## src/rtl/microwave_controle.sv

```systemverilog
// Cook-cycle controller for a microwave oven: sequences the countdown counter's load and
// per-second enable, gates the magnetron on door and buttons, and sounds the end-of-cycle beep.
module microwave_controle #(
    parameter int TICKS_PER_SEC = 50_000_000,
    parameter int BEEP_SEC      = 3
) (
    input  logic       clk,
    input  logic       rst,
    input  logic       start_btn,
    input  logic       stop_btn,
    input  logic       door_closed,
    input  logic       zero,
    output logic       load,
    output logic       enable,
    output logic       mag_on,
    output logic       beep,
    output logic [2:0] state_o
);

    localparam int BEEP_TICKS = BEEP_SEC * TICKS_PER_SEC;
    localparam int PW         = (BEEP_TICKS > 1) ? $clog2(BEEP_TICKS) : 1;

    localparam logic [PW-1:0] SEC_LAST  = PW'(TICKS_PER_SEC - 1);
    localparam logic [PW-1:0] BEEP_LAST = PW'(BEEP_TICKS - 1);
    localparam logic [PW-1:0] PRE_ONE   = PW'(1);

    typedef enum logic [2:0] {
        IDLE  = 3'd0,
        CHECK = 3'd1,
        RUN   = 3'd2,
        PAUSE = 3'd3,
        DONE  = 3'd4
    } stateT;

    stateT         state_q;
    logic [PW-1:0] prescaler_q;
    logic          startPrev_q;
    logic          stopPrev_q;
    logic          load_q;
    logic          enable_q;
    logic          magOn_q;
    logic          beep_q;

    logic startPress;
    logic stopPress;

    // A press is the rising edge of the button level against the previous clock's sample.
    assign startPress = start_btn & ~startPrev_q;
    assign stopPress  = stop_btn  & ~stopPrev_q;

    // Pulses default low each cycle; every branch states the outputs of the state it enters.
    always_ff @(posedge clk or posedge rst) begin
        if (rst) begin
            state_q     <= IDLE;
            prescaler_q <= '0;
            startPrev_q <= 1'b0;
            stopPrev_q  <= 1'b0;
            load_q      <= 1'b0;
            enable_q    <= 1'b0;
            magOn_q     <= 1'b0;
            beep_q      <= 1'b0;
        end else begin
            startPrev_q <= start_btn;
            stopPrev_q  <= stop_btn;
            load_q      <= 1'b0;
            enable_q    <= 1'b0;
            magOn_q     <= 1'b0;
            beep_q      <= 1'b0;

            case (state_q)
                IDLE: begin
                    if (!stopPress && startPress && door_closed) begin
                        state_q <= CHECK;
                        load_q  <= 1'b1;
                    end
                end

                // An open door here parks the loaded count instead of heating with the door open.
                CHECK: begin
                    if (stopPress || zero) begin
                        state_q <= IDLE;
                    end else if (!door_closed) begin
                        state_q <= PAUSE;
                    end else begin
                        state_q     <= RUN;
                        prescaler_q <= '0;
                        magOn_q     <= 1'b1;
                    end
                end

                RUN: begin
                    if (stopPress) begin
                        state_q <= PAUSE;
                    end else if (zero) begin
                        state_q     <= DONE;
                        prescaler_q <= '0;
                        beep_q      <= 1'b1;
                    end else if (!door_closed) begin
                        state_q <= PAUSE;
                    end else begin
                        magOn_q <= 1'b1;
                        if (prescaler_q >= SEC_LAST) begin
                            prescaler_q <= '0;
                            enable_q    <= 1'b1;
                        end else begin
                            prescaler_q <= prescaler_q + PRE_ONE;
                        end
                    end
                end

                PAUSE: begin
                    if (stopPress) begin
                        state_q <= IDLE;
                    end else if (startPress && door_closed) begin
                        state_q     <= RUN;
                        prescaler_q <= '0;
                        magOn_q     <= 1'b1;
                    end
                end

                DONE: begin
                    if (stopPress || prescaler_q >= BEEP_LAST) begin
                        state_q <= IDLE;
                    end else begin
                        beep_q      <= 1'b1;
                        prescaler_q <= prescaler_q + PRE_ONE;
                    end
                end

                default: begin
                    state_q     <= IDLE;
                    prescaler_q <= '0;
                end
            endcase
        end
    end

    assign load    = load_q;
    assign enable  = enable_q;
    assign mag_on  = magOn_q;
    assign beep    = beep_q;
    assign state_o = state_q;

endmodule
```

## config.mk

```make
export PLATFORM = ihp-sg13g2
export DESIGN_NAME = microwave_controle
export DESIGN_NICKNAME = d
export VERILOG_FILES = /design/src/rtl/microwave_controle.sv
export SDC_FILE = /design/constraint.sdc
export NUM_CORES = 1
export LEC_CHECK = 0
export ABC_AREA = 1
export BUFFER_PORTS_ARGS = -buffer_cell sg13g2_buf_2
export CORE_MARGIN = 20
export CORE_UTILIZATION = 44
export DETAILED_ROUTE_END_ITERATION = 8
export PLACE_DENSITY = 0.68
export SLEW_MARGIN = 30
export SYNTH_ARGS = -nofsm -noshare
export SYNTH_HDL_FRONTEND = slang
export SYNTH_SLANG_ARGS = --single-unit
```

## constraint.sdc

```tcl
create_clock -name clk -period 1.85 [get_ports clk]
set_input_delay 0 -clock clk [delete_from_list [all_inputs] [get_ports clk]]
set_output_delay 0 -clock clk [all_outputs]
set_load 0.02 [all_outputs]
```

==> results of run 1 <==
tightest hold or removal path, cell delays in order:
cell     delay [ns]
buf_2          0.06
inv_1          0.05
nor3_1         0.06
nand2_1        0.06
nor2_1         0.04
logic make-up after synthesis:
family                    after synthesis
and+or+nand+nor                       139
buffers and inverters                  39
AOI/OAI and AO/OA                      37
DFF                                    37
xor gates and xnor gates                9
registers in the layout, indices dropped and copies added (netlist names):
signal / cells
beep: 1
enable: 1
state_o: 3
startPrev_q: 1
prescaler_q: 28
mag_on: 1
load: 1
stopPrev_q: 1
metal layers:
metal | global-route usage | routed length (um) | part of all wire
Metal5 | 0 | 0 | 0
Metal4 | 0 | 143 | 0.024
Metal3 | 0.0803 | 2590 | 0.44
Metal2 | 0.123 | 3200 | 0.54
cell type report:
class                      instances  area (sq um)  area share
sequential                        37          1810       0.437
multi-input combinational        185          1640       0.395
timing repair buffer              40           354      0.0852
inverter                          36           198      0.0476
clock buffer                       9           131      0.0315
clock inverter                     3          16.3     0.00393
repair_timing:
action | in CTS | in global routing
endpoints found under the hold margin | 4 | 0
resized for setup | 0 | 6
setup endpoints to repair | 0 | 21
setup buffers | 0 | 9
hold buffers | 3 | 0
metrics by stage:
stage | util | cells | TNS, ns | hold WS, ns | cell area (sq um)
3_5_place_dp | 0.489 | 286 | 0 | 0.0977 | 3880
2_1_floorplan | - | 261 | 0 | 0.0322 | 3680
4_1_cts | 0.514 | 301 | 0 | 0.0625 | 4070
5_1_grt | 0.524 | 310 | -0.515 | 0.0614 | 4150
6_report | 0.524 | 310 | 0 | 0.0769 | 4150
3_3_place_gp | 0.489 | 286 | 0 | 0.0971 | 3880
worst max-delay path by stage:
stage	from	end	slack, ns	depth (start not counted)
final	prescaler_q[1]	prescaler_q[23]	0.07	12
after global routing	prescaler_q[1]	prescaler_q[3]	-0.05	17
after CTS	prescaler_q[1]	prescaler_q[22]	0.06	12
after detailed placement	prescaler_q[1]	prescaler_q[22]	0.07	12
after global placement	prescaler_q[1]	prescaler_q[23]	0.13	12
after floorplan	prescaler_q[0]	prescaler_q[23]	0.09	12
power by group:
group	internal [uW]	switching, uW	total [uW]
Sequential	1150	26.4	1180
Clock	183	187	371
Combinational	150	284	434
Total	1480	498	1980
cell usage in the layout, fill, tap and decap left out:
master,Yosys,routed
nand3b_1,3,3
nand4_1,3,3
nor2_2,1,1
nor3_1,13,13
o21ai_1,26,26
xnor2_1,9,9
buf_2,0,16
dlygate4sd3_1,0,3
a21o_1,1,1
nor4_1,2,2
nor2b_1,6,6
buf_4,1,10
nor2_1,14,14
inv_2,1,1
dfrbpq_2,0,1
nor3_2,4,4
and2_1,2,2
nand2_2,1,1
dfrbpq_1,37,36
nand2b_1,4,4
a21oi_1,10,10
buf_1,2,20
and3_1,1,1
nand3_1,18,18
nand2_1,67,67
inv_1,35,38
==> results.yml, run 1 <==
critical_path:
  crit_path_top_delay_cell: "nand4_1"
  critPathBufInv: 0
  ff2ff_path_depth: 12
  r2r-start: "prescaler_q[1]"
  worstReg2RegEnd: "prescaler_q[23]"
  path_cells: "nand2_2 -> nor3_2 -> nand4_1 -> nor3_2 -> nand4_1 -> nor3_2 -> nand3_1 -> nor2_2 -> nand3_1 -> nand2_1 -> nand2_1 -> nand2_1"
  reg2reg_slack_ns: 0.07
  critPathKind: "flip-flop to flip-flop"
  crit_path_max_fanout: 6
  worstPathArrival_ns: 1.89
  critPathRequiredTime_ns: 1.96
  cp-end-kind: "flip-flop"
  cp-start-kind: "flip-flop"
  max_stage_delay_ns: 0.21
  crit_family: "simple AND/OR/NAND/NOR gates"
logic_synthesis:
  synth_nets: 267
  synth-simple-area-share: 0.318
  synth_commonest_cells: "nand2_1 (67), dfrbpq_1 (37), inv_1 (35)"
  synthTopCellsByArea: "dfrbpq_1 (49%), nand2_1 (13%), o21ai_1 (6.4%)"
  netlist.area_leader.share: 0.493
  synth_warnings: 1
  yosysTopAreaCell: "dfrbpq_1"
  netlist_area_sq_mm: 0.00368
  ys_seq_elements: 37
  synthMuxAreaShare: 0
  synthFlopType: "dfrbpq_1"
  synthDistinctLibCells: 23
  synth-compound-area-share: 0.0922
  synth.avg_cell_area_sq_um: 14.1
  yosysMostFrequentCell: "nand2_1"
  synth_comb_area_leader: "simple AND/OR/NAND/NOR gates"
  seq_area_frac_synth: 0.493
  synth_xor_area_frac: 0.0355
  synth_cells: 261
route:
  drt_iter0_markers: 99
  antenna_left: 0
  totalWireLength_um: 5930
  wl_per_cell_um: 19.1
  vias_per_cell: 5.72
  drt-pass1-iter-count: 4
  dr_total_vias: 1773
  drc: 0
cells_and_area:
  fill_cells: 455
  drive_gt1_frac: 0.110
  synthToLayoutAreaGrowth_pct: 12.9
  diodes: 0
  fin_nets: 315
global_route:
  antenna_found_initial: 0
  grt_pass1_vias: 1718
  grt_overflow_total: 0
  grt_usage: 0.0494
  grt_max_degree: 9
  grt_pass1_wl_um: 9560
floorplanning:
  dieArea_sq_mm: 0.0173
  tap_cells: 0
  ios: 13
  die_y_um: 131
  die_x_um: 131
  fp.coreArea_sq_mm: 0.00793
  initial_core_util: 0.464
  row_count: 23
cts:
  cts_buffers: 9
  h-tree-depth: 3
  cts-root-buf: "buf_4"
  clockBufferDepth: 2
  numClockSinks: 37
  clk-insertion-delay-late_ns: 0.23
  cts_tree: "built"
  clk_pin_slew_ns: 0.04
timing:
  fin_ws_ns: 0.0671
  setup_viol: 0
  finClkSkew_ns: 0.00433
  slew_viol_final: 0
  slew_headroom: 0.904
  worstMarginPinSlew_ns: 0.242
  hold_viol_final: 0
  period_share: 0.964
  fmax_mhz: 561
  drv_fanout: 0
  fin_crit_ns: 1.78
  grt_setup_unrepaired: "yes"
placed_design:
  port_buffers: 12
  gp_congestion: 0.477
  dp_hpwl_um: 4270
  dp_slack_ns: 0.0734
power:
  leakage_uw: 0.254
  powerDensity_mw_per_mm2: 477
  power_uw: 1980
  ir_drop_mv: 3.08
worst_hold_path:
  hold_end: "load"
  hold_start: "door_closed"
  hold_path_class: "primary input to flip-flop"
  min_path_cells: 5
run_status:
  outcome: "finished, final reports clean"
run:
  drv_cap: 0
(Power assumes the default switching activity.)
==> run 2: changes to the inputs <==
Settings changed: PLACE_DENSITY 0.68 to 0.65, RECOVER_POWER set to 100.
Clock period 1.85 ns to 2.05 ns, I/O delays scaled along.
==> results.yml, run 2 (synthesized netlist as in run 1, its figures left out) <==
run_status:
  outcome: "finished, final reports clean"
cells_and_area:
  fin_nets: 304
  diodes: 0
  final_cell_mix: "nand2_1 (67), inv_1 (38), dfrbpq_1 (37)"
  largest_register: "prescaler_q"
  synthToLayoutAreaGrowth_pct: 9.91
  layout_commonest_cell: "nand2_1"
  largest_reg_flops: 28
  layoutNonFillerInstCount: 299
  drive_gt1_frac: 0.0702
power:
  leakage_uw: 0.253
  cell_internal_pwr_uw: 1310
  switchingPower_uw: 443
  p_comb_frac: 0.205
  p_sw_frac: 0.252
  ir_drop_mv: 7.69
  sequentialPowerShare: 0.604
  power_uw: 1760
  clockPowerShare: 0.191
  powerDensity_mw_per_mm2: 435
route:
  wl_per_cell_um: 18.9
  metal4_length_um: 58
  drt-pass1-iter-count: 4
  totalWireLength_um: 5640
  wl_metal2_um: 3010
  metal3_length_um: 2570
  dr_total_vias: 1665
  antenna_left: 0
  drc: 0
  vias_per_cell: 5.57
  drt_iter0_markers: 44
floorplanning:
  tap_cells: 0
  ios: 13
  die_y_um: 131
  die_x_um: 131
  initial_core_util: 0.464
  fp.coreArea_sq_mm: 0.00793
  row_count: 23
  dieArea_sq_mm: 0.0173
cts:
  cts_resized: 0
  clk_pin_slew_ns: 0.04
  cts_buffers: 9
  cts_tree: "built"
  cts-root-buf: "buf_4"
  h-tree-depth: 3
  clk-insertion-delay-late_ns: 0.23
  clockBufferDepth: 2
  numClockSinks: 37
global_route:
  antenna_found_initial: 0
  grt_max_degree: 9
  grt_pass1_wl_um: 9290
  grt_overflow_total: 0
  grt_usage: 0.0485
  grt_pass1_vias: 1675
run:
  drv_cap: 0
timing:
  slew_headroom: 0.906
  fmax_mhz: 564
  fin_crit_ns: 1.77
  hold_viol_final: 0
  period_share: 0.865
  grt_setup_unrepaired: "no"
  tns_ns: 0
  finClkSkew_ns: 0.00592
  slew_viol_final: 0
  worstMarginPinSlew_ns: 0.235
  setup_viol: 0
  drv_fanout: 0
critical_path:
  critPathRequiredTime_ns: 2.16
  cp-end-kind: "flip-flop"
  worstPathArrival_ns: 1.89
  reg2reg_slack_ns: 0.28
  critPathKind: "flip-flop to flip-flop"
  cp-start-kind: "flip-flop"
  crit_path_max_fanout: 6
placed_design:
  gp_congestion: 0.473
  dp_hpwl_um: 4310
  port_buffers: 12
  dp.cells: 284
worst_hold_path:
  hold_path_class: "primary input to flip-flop"
[run 2: stage by stage]
stage	cell area [sq um]	hold WS, ns	worst slack [ns]	utilization
detailed placement	3860	0.0992	0.260	0.487
floorplan	3680	0.0322	0.295	-
global placement	3860	0.0968	0.330	0.487
global route	4040	0.0817	0.0538	0.510
finish	4040	0.0772	0.276	0.510
CTS	4060	0.0626	0.248	0.512
[run 2: repair_timing]
action	4_1_cts	5_1_grt
hold buffers	3	0
hold endpoints to repair	3	0
setup buffers	0	0
[run 2: layout make-up]
type / count / area [sq um]
fillers: 488 / 3880
inverters: 36 / 198
flip-flops and latches: 37 / 1810
clock inverters: 3 / 16.3
clock buffers: 9 / 131
repair buffers: 29 / 247
multi-input cells: 185 / 1640
[run 2: path summary, 6_finish.rpt]
path / startpoint / to / cells after the start
max: prescaler_q[0] / prescaler_q[25] / 12
min: door_closed / mag_on / 5
max reg2reg: prescaler_q[0] / prescaler_q[25] / 12
min reg2reg: prescaler_q[15] / prescaler_q[15] / 2
max in group asynchronous: rst / beep / 4
min in group asynchronous: rst / prescaler_q[2] / 2
[run 2: critical path, cell delays in order (launching register included)]
cell	delay [ns]
dfrbpq_1	0.24
nand2_2	0.07
nor3_2	0.11
nand4_1	0.19
nor3_2	0.15
nand4_1	0.16
nor3_2	0.16
nand3_1	0.17
nor2_2	0.15
nand3_1	0.12
nand2_1	0.05
nand2_1	0.05
nand2_1	0.03
[run 2: power groups by stage]
stage / logic (uW) / registers, uW / clock network (uW)
floorplan: 239 / 1090 / 0
global placement: 368 / 1070 / 0
detailed placement: 365 / 1080 / 0
CTS: 372 / 1060 / 351
global route: 406 / 1070 / 377
finish: 361 / 1060 / 335
[run 2: routing by layer]
layer,up-vias,global-route usage,share of wire
Metal1,949,-,-
Metal2,708,0.114,0.53
Metal3,8,0.0833,0.46
Metal4,0,0,0.010
Metal5,-,0,0
==> run 3: changes to the inputs <==
Settings changed: BUFFER_PORTS_ARGS -buffer_cell sg13g2_buf_2 to -buffer_cell sg13g2_buf_4.
==> results.yml, run 3 (synthesized netlist as in run 1, its figures left out) <==
run_status:
  outcome: "finished, final reports clean"
cells_and_area:
  final_cell_mix: "nand2_1 (67), inv_1 (38), dfrbpq_1 (37)"
  synthToLayoutAreaGrowth_pct: 10.9
  layout_commonest_cell: "nand2_1"
  seqCellArea_sq_mm: 0.00181
  largest_register: "prescaler_q"
  diodes: 0
  layoutNonFillerInstCount: 299
  fin_util: 0.515
  largest_reg_flops: 28
  fin_nets: 304
  multi_input_area_sq_mm: 0.00164
  fill_cells: 478
  drive_gt1_frac: 0.0635
critical_path:
  ff2ff_path_depth: 12
  worstReg2RegEnd: "prescaler_q[23]"
  critPathKind: "flip-flop to flip-flop"
  r2r-start: "prescaler_q[0]"
  worstPathArrival_ns: 1.93
  cp-end-kind: "flip-flop"
  reg2reg_slack_ns: 0.24
  crit_path_max_fanout: 6
  critPathRequiredTime_ns: 2.17
  cp-start-kind: "flip-flop"
route:
  drt-pass1-iter-count: 4
  drt_iter0_markers: 61
  wl_metal2_um: 3120
  metal4_length_um: 80
  vias_per_cell: 5.70
  drc: 0
  dr_total_vias: 1703
  totalWireLength_um: 5830
  wl_per_cell_um: 19.5
  metal3_length_um: 2620
  antenna_left: 0
worst_hold_path:
  hold_start: "door_closed"
  min_path_cells: 5
  hold_end: "load"
  hold_path_class: "primary input to flip-flop"
global_route:
  antenna_found_initial: 0
  grt_overflow_total: 0
  grt_usage: 0.0501
  grt_max_degree: 9
  grt_pass1_wl_um: 9630
  grt_pass1_vias: 1726
floorplanning:
  die_x_um: 131
  fp.coreArea_sq_mm: 0.00793
  dieArea_sq_mm: 0.0173
  tap_cells: 0
  row_count: 23
  ios: 13
  initial_core_util: 0.464
  die_y_um: 131
cts:
  cts_resized: 0
  cts-root-buf: "buf_4"
  clk_pin_slew_ns: 0.04
  cts_buffers: 9
  clk-insertion-delay-late_ns: 0.23
  numClockSinks: 37
  cts_tree: "built"
  h-tree-depth: 3
  postCtsSetupRepairBufs: 0
  clockBufferDepth: 2
timing:
  grt_setup_unrepaired: "no"
  period_share: 0.882
  slew_viol_final: 0
  setup_viol: 0
  drv_fanout: 0
  slew_headroom: 0.903
  fmax_mhz: 553
  worstMarginPinSlew_ns: 0.243
  finClkSkew_ns: 0.00479
  tns_ns: 0
  hold_viol_final: 0
  fin_crit_ns: 1.81
power:
  switchingPower_uw: 445
  leakage_uw: 0.252
  p_comb_frac: 0.204
  cell_internal_pwr_uw: 1320
  powerDensity_mw_per_mm2: 431
  p_sw_frac: 0.253
  sequentialPowerShare: 0.603
  ir_drop_mv: 5.45
  clockPowerShare: 0.194
placed_design:
  dp_hpwl_um: 4390
  port_buffers: 12
  dp.cells: 283
  gp_congestion: 0.477
run:
  drv_cap: 0
[run 3: changes by cell type in the layout (fill, tap and decap cells not counted)]
cell | previous run | this run
buf_1 | 21 | 19
dlygate4sd3_1 | 3 | 4
buf_4 | 9 | 11
dlygate4sd2_1 | 0 | 3
buf_2 | 5 | 1
[run 3: worst max path at each step]
stage                   start               to  slack, ns  cells past startpoint
3_3_place_gp   prescaler_q[0]  prescaler_q[24]       0.32                     12
3_5_place_dp   prescaler_q[0]  prescaler_q[23]       0.27                     12
2_1_floorplan  prescaler_q[0]  prescaler_q[23]       0.29                     12
4_1_cts        prescaler_q[0]  prescaler_q[23]       0.25                     12
5_1_grt        prescaler_q[0]  prescaler_q[23]      0.008                     12
6_report       prescaler_q[0]  prescaler_q[23]       0.24                     12
[run 3: worst max-delay path: stages (launching register included)]
cell	delay, ns
dfrbpq_1	0.23
nand2_2	0.08
nor3_2	0.11
nand4_1	0.19
nor3_2	0.15
nand4_1	0.16
nor3_2	0.16
nand3_1	0.18
nor2_2	0.16
nand3_1	0.13
nand2_1	0.06
nand2_1	0.05
nand2_1	0.03
[run 3: routing by layer]
metal / vias up / GRT usage / part of all wire
Metal3: 17 / 0.0803 / 0.45
Metal1: 947 / - / -
Metal2: 737 / 0.126 / 0.54
Metal4: 2 / 0 / 0.014
Metal5: - / 0 / 0.0017
[run 3: metrics by stage]
stage | total power (uW) | setup slack (ns) | instance area [sq um] | hold slack [ns]
after floorplan | 1330 | 0.295 | 3680 | 0.0322
after global placement | 1450 | 0.325 | 3920 | 0.0953
after detailed placement | 1450 | 0.266 | 3920 | 0.0951
after CTS | 1800 | 0.248 | 4120 | 0.00192
after global routing | 1850 | 0.00847 | 4080 | 0.0710
final | 1760 | 0.242 | 4080 | 0.0659
[run 3: final cells by class]
type,count,area share
clock buffers,9,0.0320
clock inverters,3,0.00400
inverters,36,0.0484
multi-input cells,185,0.402
flip-flops and latches,37,0.444
repair buffers,29,0.0698
[run 3: timing repair]
item | CTS | global route
setup endpoints to repair | 0 | 0
hold buffers | 3 | 1
hold endpoints to repair | 4 | 1
[run 3: power groups by stage]
stage,logic [uW],clock network [uW],registers [uW]
after global placement,376,0,1070
after CTS,386,352,1060
after detailed placement,380,0,1070
after global routing,409,378,1060
final,358,341,1060
after floorplan,239,0,1090
